## src/rtl/uart_tx_arbiter_pkg.sv

```systemverilog
// Shared types and constants for the UART transmit arbiter.
// Holds the arbiter state encoding and the transmitter acknowledge window.
package uart_tx_arbiter_pkg;

    typedef enum logic [2:0] {
        ARB,
        ISSUE,
        WRITE,
        WAIT_ACK,
        WAIT_DONE
    } arb_state_t;

    // Cycles after the write strobe within which the transmitter must raise busy.
    localparam int unsigned ACK_WINDOW = 2;
    localparam int unsigned ACK_CNT_W  = 2;

    localparam logic [7:0] TX_DATA_RST = 8'hff;

endpackage

```

## src/rtl/uart_tx_arbiter_rr_pick.sv

```systemverilog
// Combinational round-robin pick: first set bit of mask at or after ptr, wrapping.
module rr_pick #(
    parameter int unsigned N  = 4,
    parameter int unsigned IW = 2
) (
    input  logic [N-1:0]  mask,
    input  logic [IW-1:0] ptr,
    output logic [IW-1:0] idx,
    output logic          found
);

    logic [IW-1:0] cand;

    always_comb begin
        idx   = '0;
        found = 1'b0;
        cand  = '0;
        for (int unsigned i = 0; i < N; i++) begin
            cand = IW'((32'(ptr) + i) % N);
            if (!found && mask[cand]) begin
                idx   = cand;
                found = 1'b1;
            end
        end
    end

endmodule

```

## src/rtl/uart_tx_arbiter.sv

```systemverilog
// Packet-locked round-robin arbiter feeding bytes from NREQ requesters to one UART transmitter.
// Each byte is strobed once and the transmitter must go busy and idle again before the next.
module uart_tx_arbiter
    import uart_tx_arbiter_pkg::*;
#(
    parameter int unsigned NREQ         = 4,
    parameter int unsigned HOLD_TIMEOUT = 16
) (
    input  logic                      i_uart_clk,
    input  logic                      i_rst_n,
    input  logic [NREQ-1:0]           i_req_valid,
    input  logic [8*NREQ-1:0]         i_req_data,
    input  logic [NREQ-1:0]           i_req_last,
    output logic [NREQ-1:0]           o_req_ready,
    output logic                      o_tx_write,
    output logic [7:0]                o_tx_data,
    input  logic                      i_tx_busy,
    output logic [$clog2(NREQ)-1:0]   o_grant_id,
    output logic                      o_active,
    output logic                      o_err
);

    localparam int unsigned IW = $clog2(NREQ);
    localparam int unsigned HW = $clog2(HOLD_TIMEOUT + 1);

    arb_state_t           state_q, state_d;
    logic [IW-1:0]        ptr_q, ptr_d;
    logic [IW-1:0]        grant_q, grant_d;
    logic                 active_q, active_d;
    logic                 write_q, write_d;
    logic [7:0]           data_q, data_d;
    logic                 last_q, last_d;
    logic                 err_q, err_d;
    logic [ACK_CNT_W-1:0] ack_cnt_q, ack_cnt_d;
    logic [HW-1:0]        hold_cnt_q, hold_cnt_d;

    logic [IW-1:0]        pick_idx;
    logic                 pick_found;
    logic                 sel_valid;
    logic                 sel_last;
    logic [7:0]           sel_data;
    logic                 accept;
    logic [IW-1:0]        next_ptr;

    rr_pick #(
        .N  (NREQ),
        .IW (IW)
    ) u_rr_pick (
        .mask  (i_req_valid),
        .ptr   (ptr_q),
        .idx   (pick_idx),
        .found (pick_found)
    );

    // Mux the granted requester's signals.
    always_comb begin
        sel_valid = 1'b0;
        sel_last  = 1'b0;
        sel_data  = '0;
        for (int unsigned k = 0; k < NREQ; k++) begin
            if (grant_q == IW'(k)) begin
                sel_valid = i_req_valid[k];
                sel_last  = i_req_last[k];
                sel_data  = i_req_data[8*k +: 8];
            end
        end
    end

    assign accept   = (state_q == ISSUE) && sel_valid && !i_tx_busy;
    assign next_ptr = (grant_q == IW'(NREQ - 1)) ? '0 : grant_q + IW'(1);

    // Ready follows busy directly so a byte is never taken while the transmitter is occupied.
    assign o_req_ready = ((state_q == ISSUE) && !i_tx_busy) ? (NREQ'(1) << grant_q) : '0;

    always_comb begin
        state_d    = state_q;
        ptr_d      = ptr_q;
        grant_d    = grant_q;
        active_d   = active_q;
        write_d    = 1'b0;
        data_d     = data_q;
        last_d     = last_q;
        err_d      = err_q;
        ack_cnt_d  = ack_cnt_q;
        hold_cnt_d = hold_cnt_q;

        case (state_q)
            ARB: begin
                active_d   = 1'b0;
                hold_cnt_d = '0;
                if (pick_found) begin
                    grant_d  = pick_idx;
                    active_d = 1'b1;
                    state_d  = ISSUE;
                end
            end
            ISSUE: begin
                if (accept) begin
                    data_d     = sel_data;
                    last_d     = sel_last;
                    write_d    = 1'b1;
                    hold_cnt_d = '0;
                    state_d    = WRITE;
                end else if (!sel_valid) begin
                    // Stalled owner: release the grant once the idle budget is spent.
                    if (hold_cnt_q == HW'(HOLD_TIMEOUT - 1)) begin
                        hold_cnt_d = '0;
                        active_d   = 1'b0;
                        ptr_d      = next_ptr;
                        state_d    = ARB;
                    end else begin
                        hold_cnt_d = hold_cnt_q + HW'(1);
                    end
                end
            end
            WRITE: begin
                ack_cnt_d = '0;
                state_d   = WAIT_ACK;
            end
            WAIT_ACK: begin
                if (i_tx_busy) begin
                    state_d = WAIT_DONE;
                end else if (ack_cnt_q == ACK_CNT_W'(ACK_WINDOW - 1)) begin
                    err_d   = 1'b1;
                    state_d = WAIT_DONE;
                end else begin
                    ack_cnt_d = ack_cnt_q + ACK_CNT_W'(1);
                end
            end
            WAIT_DONE: begin
                if (!i_tx_busy) begin
                    if (last_q) begin
                        active_d = 1'b0;
                        ptr_d    = next_ptr;
                        state_d  = ARB;
                    end else begin
                        state_d = ISSUE;
                    end
                end
            end
            default: state_d = ARB;
        endcase
    end

    always_ff @(posedge i_uart_clk or negedge i_rst_n) begin
        if (!i_rst_n) begin
            state_q    <= ARB;
            ptr_q      <= '0;
            grant_q    <= '0;
            active_q   <= 1'b0;
            write_q    <= 1'b0;
            data_q     <= TX_DATA_RST;
            last_q     <= 1'b0;
            err_q      <= 1'b0;
            ack_cnt_q  <= '0;
            hold_cnt_q <= '0;
        end else begin
            state_q    <= state_d;
            ptr_q      <= ptr_d;
            grant_q    <= grant_d;
            active_q   <= active_d;
            write_q    <= write_d;
            data_q     <= data_d;
            last_q     <= last_d;
            err_q      <= err_d;
            ack_cnt_q  <= ack_cnt_d;
            hold_cnt_q <= hold_cnt_d;
        end
    end

    assign o_tx_write = write_q;
    assign o_tx_data  = data_q;
    assign o_grant_id = grant_q;
    assign o_active   = active_q;
    assign o_err      = err_q;

endmodule

```

## config.mk

```make
export PLATFORM = asap7
export DESIGN_NAME = uart_tx_arbiter
export DESIGN_NICKNAME = d
export VERILOG_FILES = /design/src/rtl/uart_tx_arbiter_pkg.sv /design/src/rtl/uart_tx_arbiter_rr_pick.sv /design/src/rtl/uart_tx_arbiter.sv
export SDC_FILE = /design/constraint.sdc
export NUM_CORES = 1
export LEC_CHECK = 0
export ABC_AREA = 1
export BUFFER_PORTS_ARGS = -buffer_cell BUFx2_ASAP7_75t_R
export CAP_MARGIN = 20
export CORE_UTILIZATION = 55
export CORNER = BC
export CTS_CLUSTER_SIZE = 24
export DETAILED_ROUTE_END_ITERATION = 7
export GPL_TIMING_DRIVEN = 0
export MAX_ROUTING_LAYER = M5
export PLACE_DENSITY = 0.82
export SLEW_MARGIN = 20
export SYNTH_ARGS = -nofsm -noshare
export SYNTH_HDL_FRONTEND = slang
export SYNTH_SLANG_ARGS = --single-unit
export TNS_END_PERCENT = 20
```

## constraint.sdc

```tcl
# times in ps, capacitances in fF
create_clock -name i_uart_clk -period 225 [get_ports i_uart_clk]
set_clock_uncertainty 20 [all_clocks]
set_input_delay 11.25 -clock i_uart_clk [delete_from_list [all_inputs] [get_ports i_uart_clk]]
set_output_delay 11.25 -clock i_uart_clk [all_outputs]
set_load 1 [all_outputs]
```

==> results of run 1 <==
[synth_stat cells, types with 3 or more instances]
cell	count	area [sq um]
INVx1	35	1.531
BUFx2	3	0.2187
INVx2	3	0.1750
DFFASRHQNx1	26	9.856
NAND2x2	3	0.4374
BUFx6f	3	0.4374
XOR2x2	4	0.6415
NOR3x1	3	0.4811
OAI21x1	27	3.149
NAND3x1	4	0.6415
OA22x2	7	1.021
AO21x1	22	1.925
NAND2x1	46	4.024
AND3x1	10	0.8748
AO21x2	3	0.3062
NOR2x1	30	2.624
AO22x1	8	1.050
NOR2x2	3	0.4374
AOI21x1	7	0.8165
AND2x2	4	0.3499
[final timing paths]
path / cells after the start / slack (ps) / start / endpoint
max: 11 / 2 / o_grant_id[1] / o_tx_data[4]
max reg2reg: 11 / 2 / o_grant_id[1] / o_tx_data[4]
min in group asynchronous: 5 / 8 / i_rst_n / hold_cnt_q[3]
min reg2reg: 1 / 19 / o_tx_data[2] / o_tx_data[2]
max in group asynchronous: 5 / 131 / i_rst_n / o_tx_data[1]
min: 5 / 1 / i_tx_busy / state_q[2]
[sequential cells by signal (all words and copies together) (netlist names), 2 cells and up]
name,count
ptr_q,2
o_grant_id,2
state_q,3
hold_cnt_q,5
o_tx_data,8
ack_cnt_q,2
[timing repair]
| action | CTS | global route |
|---|---|---|
| gates resized for setup | 0 | 2 |
| gates cloned | 0 | 1 |
| setup buffers | 3 | 10 |
| endpoints found under the setup margin | 19 | 20 |
| pin swaps | 0 | 8 |
| hold buffers | 44 | 0 |
| endpoints found under the hold margin | 47 | 0 |
[critical path: stages, from the launching register on]
cell         delay [ps]
DFFASRHQNx1          47
BUFx6f               19
INVx6                 7
NOR2x2                9
NAND2x2              11
NAND2x1               8
OAI21x1              20
NOR2x2               18
BUFx6f               17
BUFx12f              13
NOR2x2                6
AO21x1               13
[kinds of logic (layout without fill, tap and decap cells)]
kind of cell,count (synthesis),after routing,synth area share (%)
and+or+nand+nor,107,107,31.65
AOI/OAI and AO/OA,76,76,26.04
buffers and inverters,49,169,9.413
DFF,26,26,30.30
xor gates and xnor gates,5,5,2.465
other,1,26,0.1345
[layer usage]
metal / share of wire, % / track usage, %
M4: 8.1 / 1.687
M6: 0 / -
M2: 39 / 22.08
M7: 0 / -
M3: 50 / 18.80
M5: 3.2 / 2.726
[area by class of cell]
type                            instances  area (sq um)
Inverter                               39         1.823
Timing Repair Buffer                  116         8.792
Clock buffer                            3        0.2187
Tie cell                               26         1.137
Clock inverter                          1       0.07290
Buffer                                 10         1.239
Tap cell                               56         1.633
Multi-Input combinational cell        188         19.68
Sequential cell                        26         9.856
Fill cell                             301         13.11
[power by group through the flow]
| stage | Combinational, uW | Sequential, uW | Clock, uW |
|---|---|---|---|
| detailed placement | 1090 | 322 | 0 |
| floorplan | 942 | 316 | 0 |
| finish | 1250 | 309 | 77.6 |
| CTS | 1180 | 309 | 77.6 |
| global route | 1290 | 313 | 82.7 |
| global placement | 1080 | 322 | 0 |
[metrics by stage]
stage                     area [sq um]  setup TNS [ps]  setup WS, ps
after global routing             44.45          -38.08        -4.600
after global placement           39.48               0         1.290
after CTS                        43.24               0         1.839
final                            44.45               0         1.611
after detailed placement         39.48         -0.4603       -0.3154
after floorplan                  33.62               0         14.33
==> metrics.md, run 1 <==
| Metric | Value |
|---|---|
| Yosys warns | `1` |
| Final core utilization | `roughly 77%` |
| VDD IR max | `7.974 mV` |
| Post-synth top flop | `DFFASRHQNx1` |
| Number of diodes | `0` |
| Sequential Power Share | `roughly a fifth` |
| Fin. max-slew vios | `0` |
| PwrDens | `about 37000 nW/um^2` |
| Worst Path Required | `233 ps` |
| Flops & latches, synth | `26` |
| Vias per cell | `6.037` |
| Largest net degree at the start of global routing | `27` |
| Seq/Total Area, Yosys | `30.30%` |
| Clk sinks | `26` |
| Clk network pwr share | `4.8%` |
| Num CTS Buffers | `3` |
| CTS tree | `done` |
| Congestion Overflow GR | `0` |
| Critical path capture point type | `flop` |
| RSZ-0062 raised after global routing | `true` |
| Setup violators final | `0` |
| Slew HR | `70.87%` |
| Post-route DRC violation count | `0` |
| Synth cell types | `30` |
| Final Hold Viols | `0` |
| Routability cong. | `0.5703` |
| DP Cell Count | `403` |
| Clock root buffer | `BUFx2` |
| Worst Path Arrival | `231 ps` |
| Dpl hpwl | `514.4 um` |
| Final wirelength | `725 um` |
| Post-Synthesis Cell Area | `32.53 sq um` |
| Vias in the first global route | `2469` |
| Critical Path Source Type | `flop` |
| Core footprint | `57.56 sq um` |
| Synth-to-Final Area Change | `36.67%` |
| Io pins | `60` |
| Worst skew pair latency | `just under 40 ps` |
| Final period util | `between 90% and 100%` |
| Total of max-cap violations | `0` |
| Status | `finished, final reports clean` |
| Async S/R FF share, synth | `100.0%` |
| FP Rows | `28` |
| Most frequent cells in the layout | `BUFx2, NAND2x1, INVx1, NOR2x1, OAI21x1` |
| Hold WC Path Type | `in -> reg` |
| Initial Utilization | `56.51%` |
| First-pass GRT wire length | `1162 um` |
| Fmax | `approximately 4500 MHz` |
| Worst hold slack | `around 1.1 ps` |
| Fin crit period | `between 200 and 250 ps` |
| Total power | `1632 uW` |
| # H-tree levels | `1` |
| Switching Power | `787.4 uW` |
| Worst Max-Slew Pin Slew | `around 93 ps` |
| DIE HEIGHT | `9.690 um` |
| Clock-pin slew on the worst setup and hold paths | `35 ps` |
| Drt first-iter violations | `23` |
| Syn Inst Count | `264` |
| Antenna viol nets, final | `0` |
| Total vias in the final route | `2807` |
| Non-filler cells, final | `465` |
| M2 wire length | `280 um` |
| Die W | `9.690 um` |
| # nets final | `453` |
| CTS Buffer Depth | `2` |
| WS Path Type | `reg -> reg` |
| Routed wl M4 | `59 um` |
| Int Pwr | `844.8 uW` |
| Port Buffer Count | `58` |
| Combinational share of power | `between 70 and 80%` |
| Share of cells above drive strength 1 | `40.10%` |
| LEAKAGE | `0.02393 uW` |
| Routed wire length per instance | `1.559 um` |
| Gr usage total | `12.14%` |
| Die ar. | `93.90 sq um` |
| Drt pass-1 iters | `2` |
| Syn Area/Cell | `around 0.12 sq um` |
| Crit path max fanout | `5` |
| Routed wl M3 | `361 um` |
| Most common cell after layout, fill and taps aside | `BUFx2` |
| Sw Share | `48.24%` |
Power figures use the tool's default switching activity.
==> run 2, diff against run 1 <==
--- a/config.mk
+++ b/config.mk
@@ -15,6 +15,7 @@
 export GPL_TIMING_DRIVEN = 0
 export MAX_ROUTING_LAYER = M5
 export PLACE_DENSITY = 0.82
+export RECOVER_POWER = 100
 export SLEW_MARGIN = 20
 export SYNTH_ARGS = -nofsm -noshare
 export SYNTH_HDL_FRONTEND = slang
==> metrics.md, run 2 (synthesis results as in run 1) <==
| Metric | Value |
|---|---|
| Most frequent cell on the critical path | `NOR2x2` |
| VDD IR max | `7.974 mV` |
| Io pins | `60` |
| Min-delay src | `i_tx_busy` |
| Hold depth | `5` |
| Routed wl M4 | `59 um` |
| Drt pass-1 iters | `2` |
| Initial Utilization | `56.51%` |
| M2 wire length | `280 um` |
| Worst hold slack | `1.110 ps` |
| Routed wl M3 | `around 360 um` |
| Worst hold endpoint | `state_q[2]` |
| Status | `finished, final reports clean` |
| Number of flip-flops in the largest register | `8` |
| Clock root buffer | `BUFx2` |
| Worst-path cell chain | `BUFx6f > INVx6 > NOR2x2 > NAND2x2 > NAND2x1 > OAI21x1 > NOR2x2 > BUFx6f > BUFx12f > NOR2x2 > AO21x1` |
| Dpl hpwl | `514.4 um` |
| # H-tree levels | `1` |
| Fin. max-slew vios | `0` |
| LEAKAGE | `~0.024 uW` |
| Vias per cell | `roughly 6.0` |
| Final Hold Viols | `0` |
| Core footprint | `about 58 sq um` |
| Critical Path Source Type | `flop` |
| Fin crit period | `223.4 ps` |
| Critical path capture point type | `flop` |
| Num CTS Buffers | `3` |
| Largest net degree at the start of global routing | `27` |
| Most frequent cells in the layout | `BUFx2, NAND2x1, INVx1, NOR2x1, OAI21x1` |
| Setup violators final | `0` |
| Final worst slack | `between 1.5 and 2 ps` |
| CP max stage delay | `47 ps` |
| WS Path Type | `reg -> reg` |
| Crit path max fanout | `5` |
| CTS Buffer Depth | `2` |
| Slew HR | `70.87%` |
| Clk sinks | `26` |
| Drt first-iter violations | `23` |
| # nets final | `453` |
| Post-route DRC violation count | `0` |
| Number of diodes | `0` |
| Port Buffer Count | `58` |
| First-pass GRT wire length | `approximately 1200 um` |
| Uppermost layer routed | `M5` |
| Total of max-cap violations | `0` |
| Fmax | `4476 MHz` |
| CTS tree | `done` |
| FP Rows | `28` |
| Congestion Overflow GR | `0` |
| Most common cell after layout, fill and taps aside | `BUFx2` |
| Gr usage total | `12.14%` |
| R2r setup slk | `2 ps` |
| Post-route cell area | `44.44 sq um` |
| DIE HEIGHT | `9.690 um` |
| Worst skew pair latency | `39 ps` |
| RSZ-0062 raised after global routing | `true` |
| FF-to-FF End | `o_tx_data[4]` |
| Routed wire length per instance | `1.559 um` |
| Die W | `9.690 um` |
| Antenna viol nets, final | `0` |
| Hold WC Path Type | `in -> reg` |
| Final period util | `99.28%` |
| Dpl ws | `-0.3154 ps` |
| Worst Max-Slew Pin Slew | `93.21 ps` |
| Vias in the first global route | `~2500` |
| R2R cell count | `11` |
| Crit path max-delay cell type | `DFFASRHQNx1` |
| Total power | `1631 uW` |
| Share of cells above drive strength 1 | `40.10%` |
| Total vias in the final route | `2807` |
| Worst Path Required | `233 ps` |
| Routability cong. | `between 0.5 and 0.6` |
| Synth-to-Final Area Change | `36.62%` |
| Die ar. | `93.90 sq um` |
| Placed instance area | `~40 sq um` |
| Worst Path Arrival | `231 ps` |
| PwrDens | `about 37000 nW/um^2` |
| Clock-pin slew on the worst setup and hold paths | `35 ps` |
| Worst r2r src | `o_grant_id[1]` |
| Final wirelength | `725 um` |
-- run 2: area by class of cell --
type                       instances  area, sq um
multi-input combinational        188        19.68
fill                             302        13.12
sequential                        26        9.856
timing repair buffer             116        8.777
inverter                          39        1.823
tap                               56        1.633
buffer                            10        1.239
tie                               26        1.137
clock buffer                       3       0.2187
clock inverter                     1      0.07290
-- run 2: metal layers --
metal,track usage [%],vias up
M7,-,-
M6,-,0
M1,-,1117
M3,18.80,178
M4,1.687,24
M2,22.08,1488
M5,2.726,0
-- run 2: what timing repair did --
item	CTS	global route
cloned	0	1
pin swaps	0	8
setup endpoints to repair	19	20
gates resized for setup	0	2
setup buffers	3	10
hold buffers	44	0
endpoints found under the hold margin	47	0
-- run 2: worst max-delay path by stage --
| stage | start | to | slack, ps | depth (start not counted) |
|---|---|---|---|---|
| floorplan | state_q[2] | o_tx_data[0] | 14 | 8 |
| global placement | state_q[0] | o_tx_data[1] | 1 | 8 |
| detailed placement | state_q[0] | state_q[0] | -0.3 | 8 |
| CTS | o_grant_id[0] | state_q[0] | 2 | 8 |
| global route | o_grant_id[1] | o_tx_data[5] | -5 | 11 |
| finish | o_grant_id[1] | o_tx_data[4] | 2 | 11 |
-- run 2: per-stage QoR --
step           utilization [%]  TNS [ps]  std cells
4_1_cts                  75.13         0        454
5_1_grt                  77.20    -38.08        465
2_1_floorplan                -         0        289
6_report                 77.20         0        465
3_3_place_gp             68.59         0        403
3_5_place_dp             68.59   -0.4603        403
-- run 2: critical path: cells and delay by family, from the launching register on --
family / cells / cell delay, ps
buffers and inverters: 4 / 56
and+or+nand+nor: 5 / 52
DFF: 1 / 47
AOI/OAI and AO/OA: 2 / 33
-- run 2: power breakdown --
| part | switching [uW] | total [uW] | internal [uW] |
|---|---|---|---|
| logic | 680 | 1240 | 565 |
| clock network | 56.5 | 77.6 | 21.1 |
| registers | 51.2 | 309 | 258 |
==> run 3, diff against run 2 <==
--- a/config.mk
+++ b/config.mk
@@ -8,6 +8,7 @@
 export ABC_AREA = 1
 export BUFFER_PORTS_ARGS = -buffer_cell BUFx2_ASAP7_75t_R
 export CAP_MARGIN = 20
+export CORE_ASPECT_RATIO = 1.2
 export CORE_UTILIZATION = 55
 export CORNER = BC
 export CTS_CLUSTER_SIZE = 24
==> metrics.md, run 3 (synthesis results as in run 1) <==
| Metric | Value |
|---|---|
| Vias per cell | `5.877` |
| Final Hold Viols | `0` |
| Drt pass-1 iters | `4` |
| CTS tree | `done` |
| Dpl ws | `1.079 ps` |
| Worst skew pair latency | `around 39 ps` |
| Routed wire length per instance | `roughly 1.5 um` |
| Clock-pin slew on the worst setup and hold paths | `35 ps` |
| Crit path max-delay cell type | `DFFASRHQNx1` |
| Io pins | `60` |
| Critical path capture point type | `flop` |
| VDD IR max | `around 9 mV` |
| DIE HEIGHT | `10.42 um` |
| Worst Path Arrival | `231 ps` |
| Clk sinks | `26` |
| Status | `finished, final reports clean` |
| Critical Path Source Type | `flop` |
| Routability cong. | `0.5788` |
| CTS Buffer Depth | `2` |
| Total of max-cap violations | `0` |
| Slew HR | `68.88%` |
| Congestion Overflow GR | `0` |
| CP max stage delay | `roughly 48 ps` |
| Antenna viol nets, final | `0` |
| Num CTS Buffers | `3` |
| Worst Path Required | `between 200 and 250 ps` |
| Most frequent cells in the layout | `BUFx2, NAND2x1, INVx1, NOR2x1, OAI21x1` |
| Worst-path cell chain | `BUFx6f > INVx6 > NOR2x2 > NAND2x2 > NAND2x1 > OAI21x1 > NOR2x2 > BUFx6f > BUFx12f > NOR2x1 > AO21x1` |
| WS Path Type | `reg -> reg` |
| First-pass GRT wire length | `1193 um` |
| Clock root buffer | `BUFx2` |
| Drt first-iter violations | `42` |
| Fill cells | `285` |
| Port Buffer Count | `58` |
| Core footprint | `56.42 sq um` |
| Die ar. | `94.02 sq um` |
| Hold WC Path Type | `in -> reg` |
| Worst Max-Slew Pin Slew | `about 100 ps` |
| Dpl hpwl | `about 530 um` |
| LEAKAGE | `0.02380 uW` |
| Fin. max-slew vios | `0` |
| Largest net degree at the start of global routing | `27` |
| Fin crit period | `223.0 ps` |
| Total vias in the final route | `between 2000 and 3000` |
| Post-route DRC violation count | `0` |
| Fmax | `4484 MHz` |
| Synth-to-Final Area Change | `37.29%` |
| FP Rows | `30` |
| Final period util | `99.13%` |
| Crit path max fanout | `5` |
| Number of diodes | `0` |
| Setup violators final | `0` |
| Share of cells above drive strength 1 | `40.49%` |
| Final wirelength | `723 um` |
| Vias in the first global route | `approximately 2700` |
| Gr usage total | `around 13%` |
| Most common cell after layout, fill and taps aside | `BUFx2` |
| PwrDens | `36710 nW/um^2` |
| Number of flip-flops in the largest register | `8` |
| Final worst slack | `1.967 ps` |
| # H-tree levels | `1` |
| Die W | `9.020 um` |
| # nets final | `454` |
| RSZ-0062 raised after global routing | `true` |
| Initial Utilization | `57.65%` |
| Setup TNS | `0 ps` |
==> run 3: cell types whose count changed in the layout (fill, tap and decap cells not counted), sizes merged <==
cell | previous run | this run
BUF | 129 | 130
==> run 3: power by group <==
group	switching, uW	leakage [uW]	internal [uW]	total [uW]
clock	57.1	0.000179	21.1	78.2
combinational	679	0.0207	570	1250
sequential	53.8	0.00289	258	312
==> run 3: final timing paths <==
| check | start | end | slack, ps | depth (start not counted) |
|---|---|---|---|---|
| worst max-delay path | o_grant_id[1] | o_tx_data[7] | 2 | 11 |
| worst min register to register | hold_cnt_q[4] | hold_cnt_q[4] | 19 | 1 |
| worst max register to register | o_grant_id[1] | o_tx_data[7] | 2 | 11 |
| worst min-delay path | i_req_valid[0] | o_grant_id[1] | 1 | 7 |
| max in group asynchronous | i_rst_n | o_tx_data[3] | 127 | 5 |
| min in group asynchronous | i_rst_n | o_grant_id[0] | 5 | 5 |
==> run 3: area by class of cell <==
class                      instances  area (sq um)  area share, %
tap                               60         1.750          3.918
buffer                            10         1.254          2.808
tie                               26         1.137          2.547
clock buffer                       3        0.2187         0.4897
inverter                          39         1.823          4.081
clock inverter                     1       0.07290         0.1632
sequential                        26         9.856          22.07
multi-input combinational        188         19.74          44.21
timing repair buffer             117         8.806          19.72
==> run 3: through the flow <==
| stage | power (uW) | util [%] | hold WS [ps] | cells | cell area [sq um] |
|---|---|---|---|---|---|
| 2_1_floorplan | 1258 | - | -34.54 | 289 | 33.62 |
| 3_3_place_gp | 1406 | 70.18 | 8.343 | 407 | 39.60 |
| 3_5_place_dp | 1415 | 70.18 | 7.851 | 407 | 39.60 |
| 4_1_cts | 1564 | 76.82 | 1.042 | 458 | 43.35 |
| 5_1_grt | 1699 | 79.15 | 1.622 | 470 | 44.66 |
| 6_report | 1639 | 79.15 | 0.9964 | 470 | 44.66 |
==> run 3: repair_timing <==
item                                    CTS  global route
setup buffers                             2            11
endpoints found under the setup margin   19            21
hold buffers                             45             0
gates cloned                              0             1
pin swaps                                 0             7
resized for setup                         0             4
hold endpoints to repair                 48             0
==> run 3: metal layers <==
layer | wire length [um] | GRT usage (%) | part of all wire (%) | vias up
M1 | - | - | - | 1119
M2 | 238 | 19.85 | 33 | 1421
M3 | 383 | 21.18 | 53 | 185
M4 | 68 | 2.162 | 9.4 | 37
M5 | 33 | 3.636 | 4.6 | 0
M6 | 0 | - | 0 | 0
M7 | 0 | - | 0 | -
==> run 3: worst max-delay path: cells and delay by family (launching register included) <==
family	cells	cell delay, ps
buf+inv	4	57
compound gates	2	34
simple gates	5	49
flops	1	48
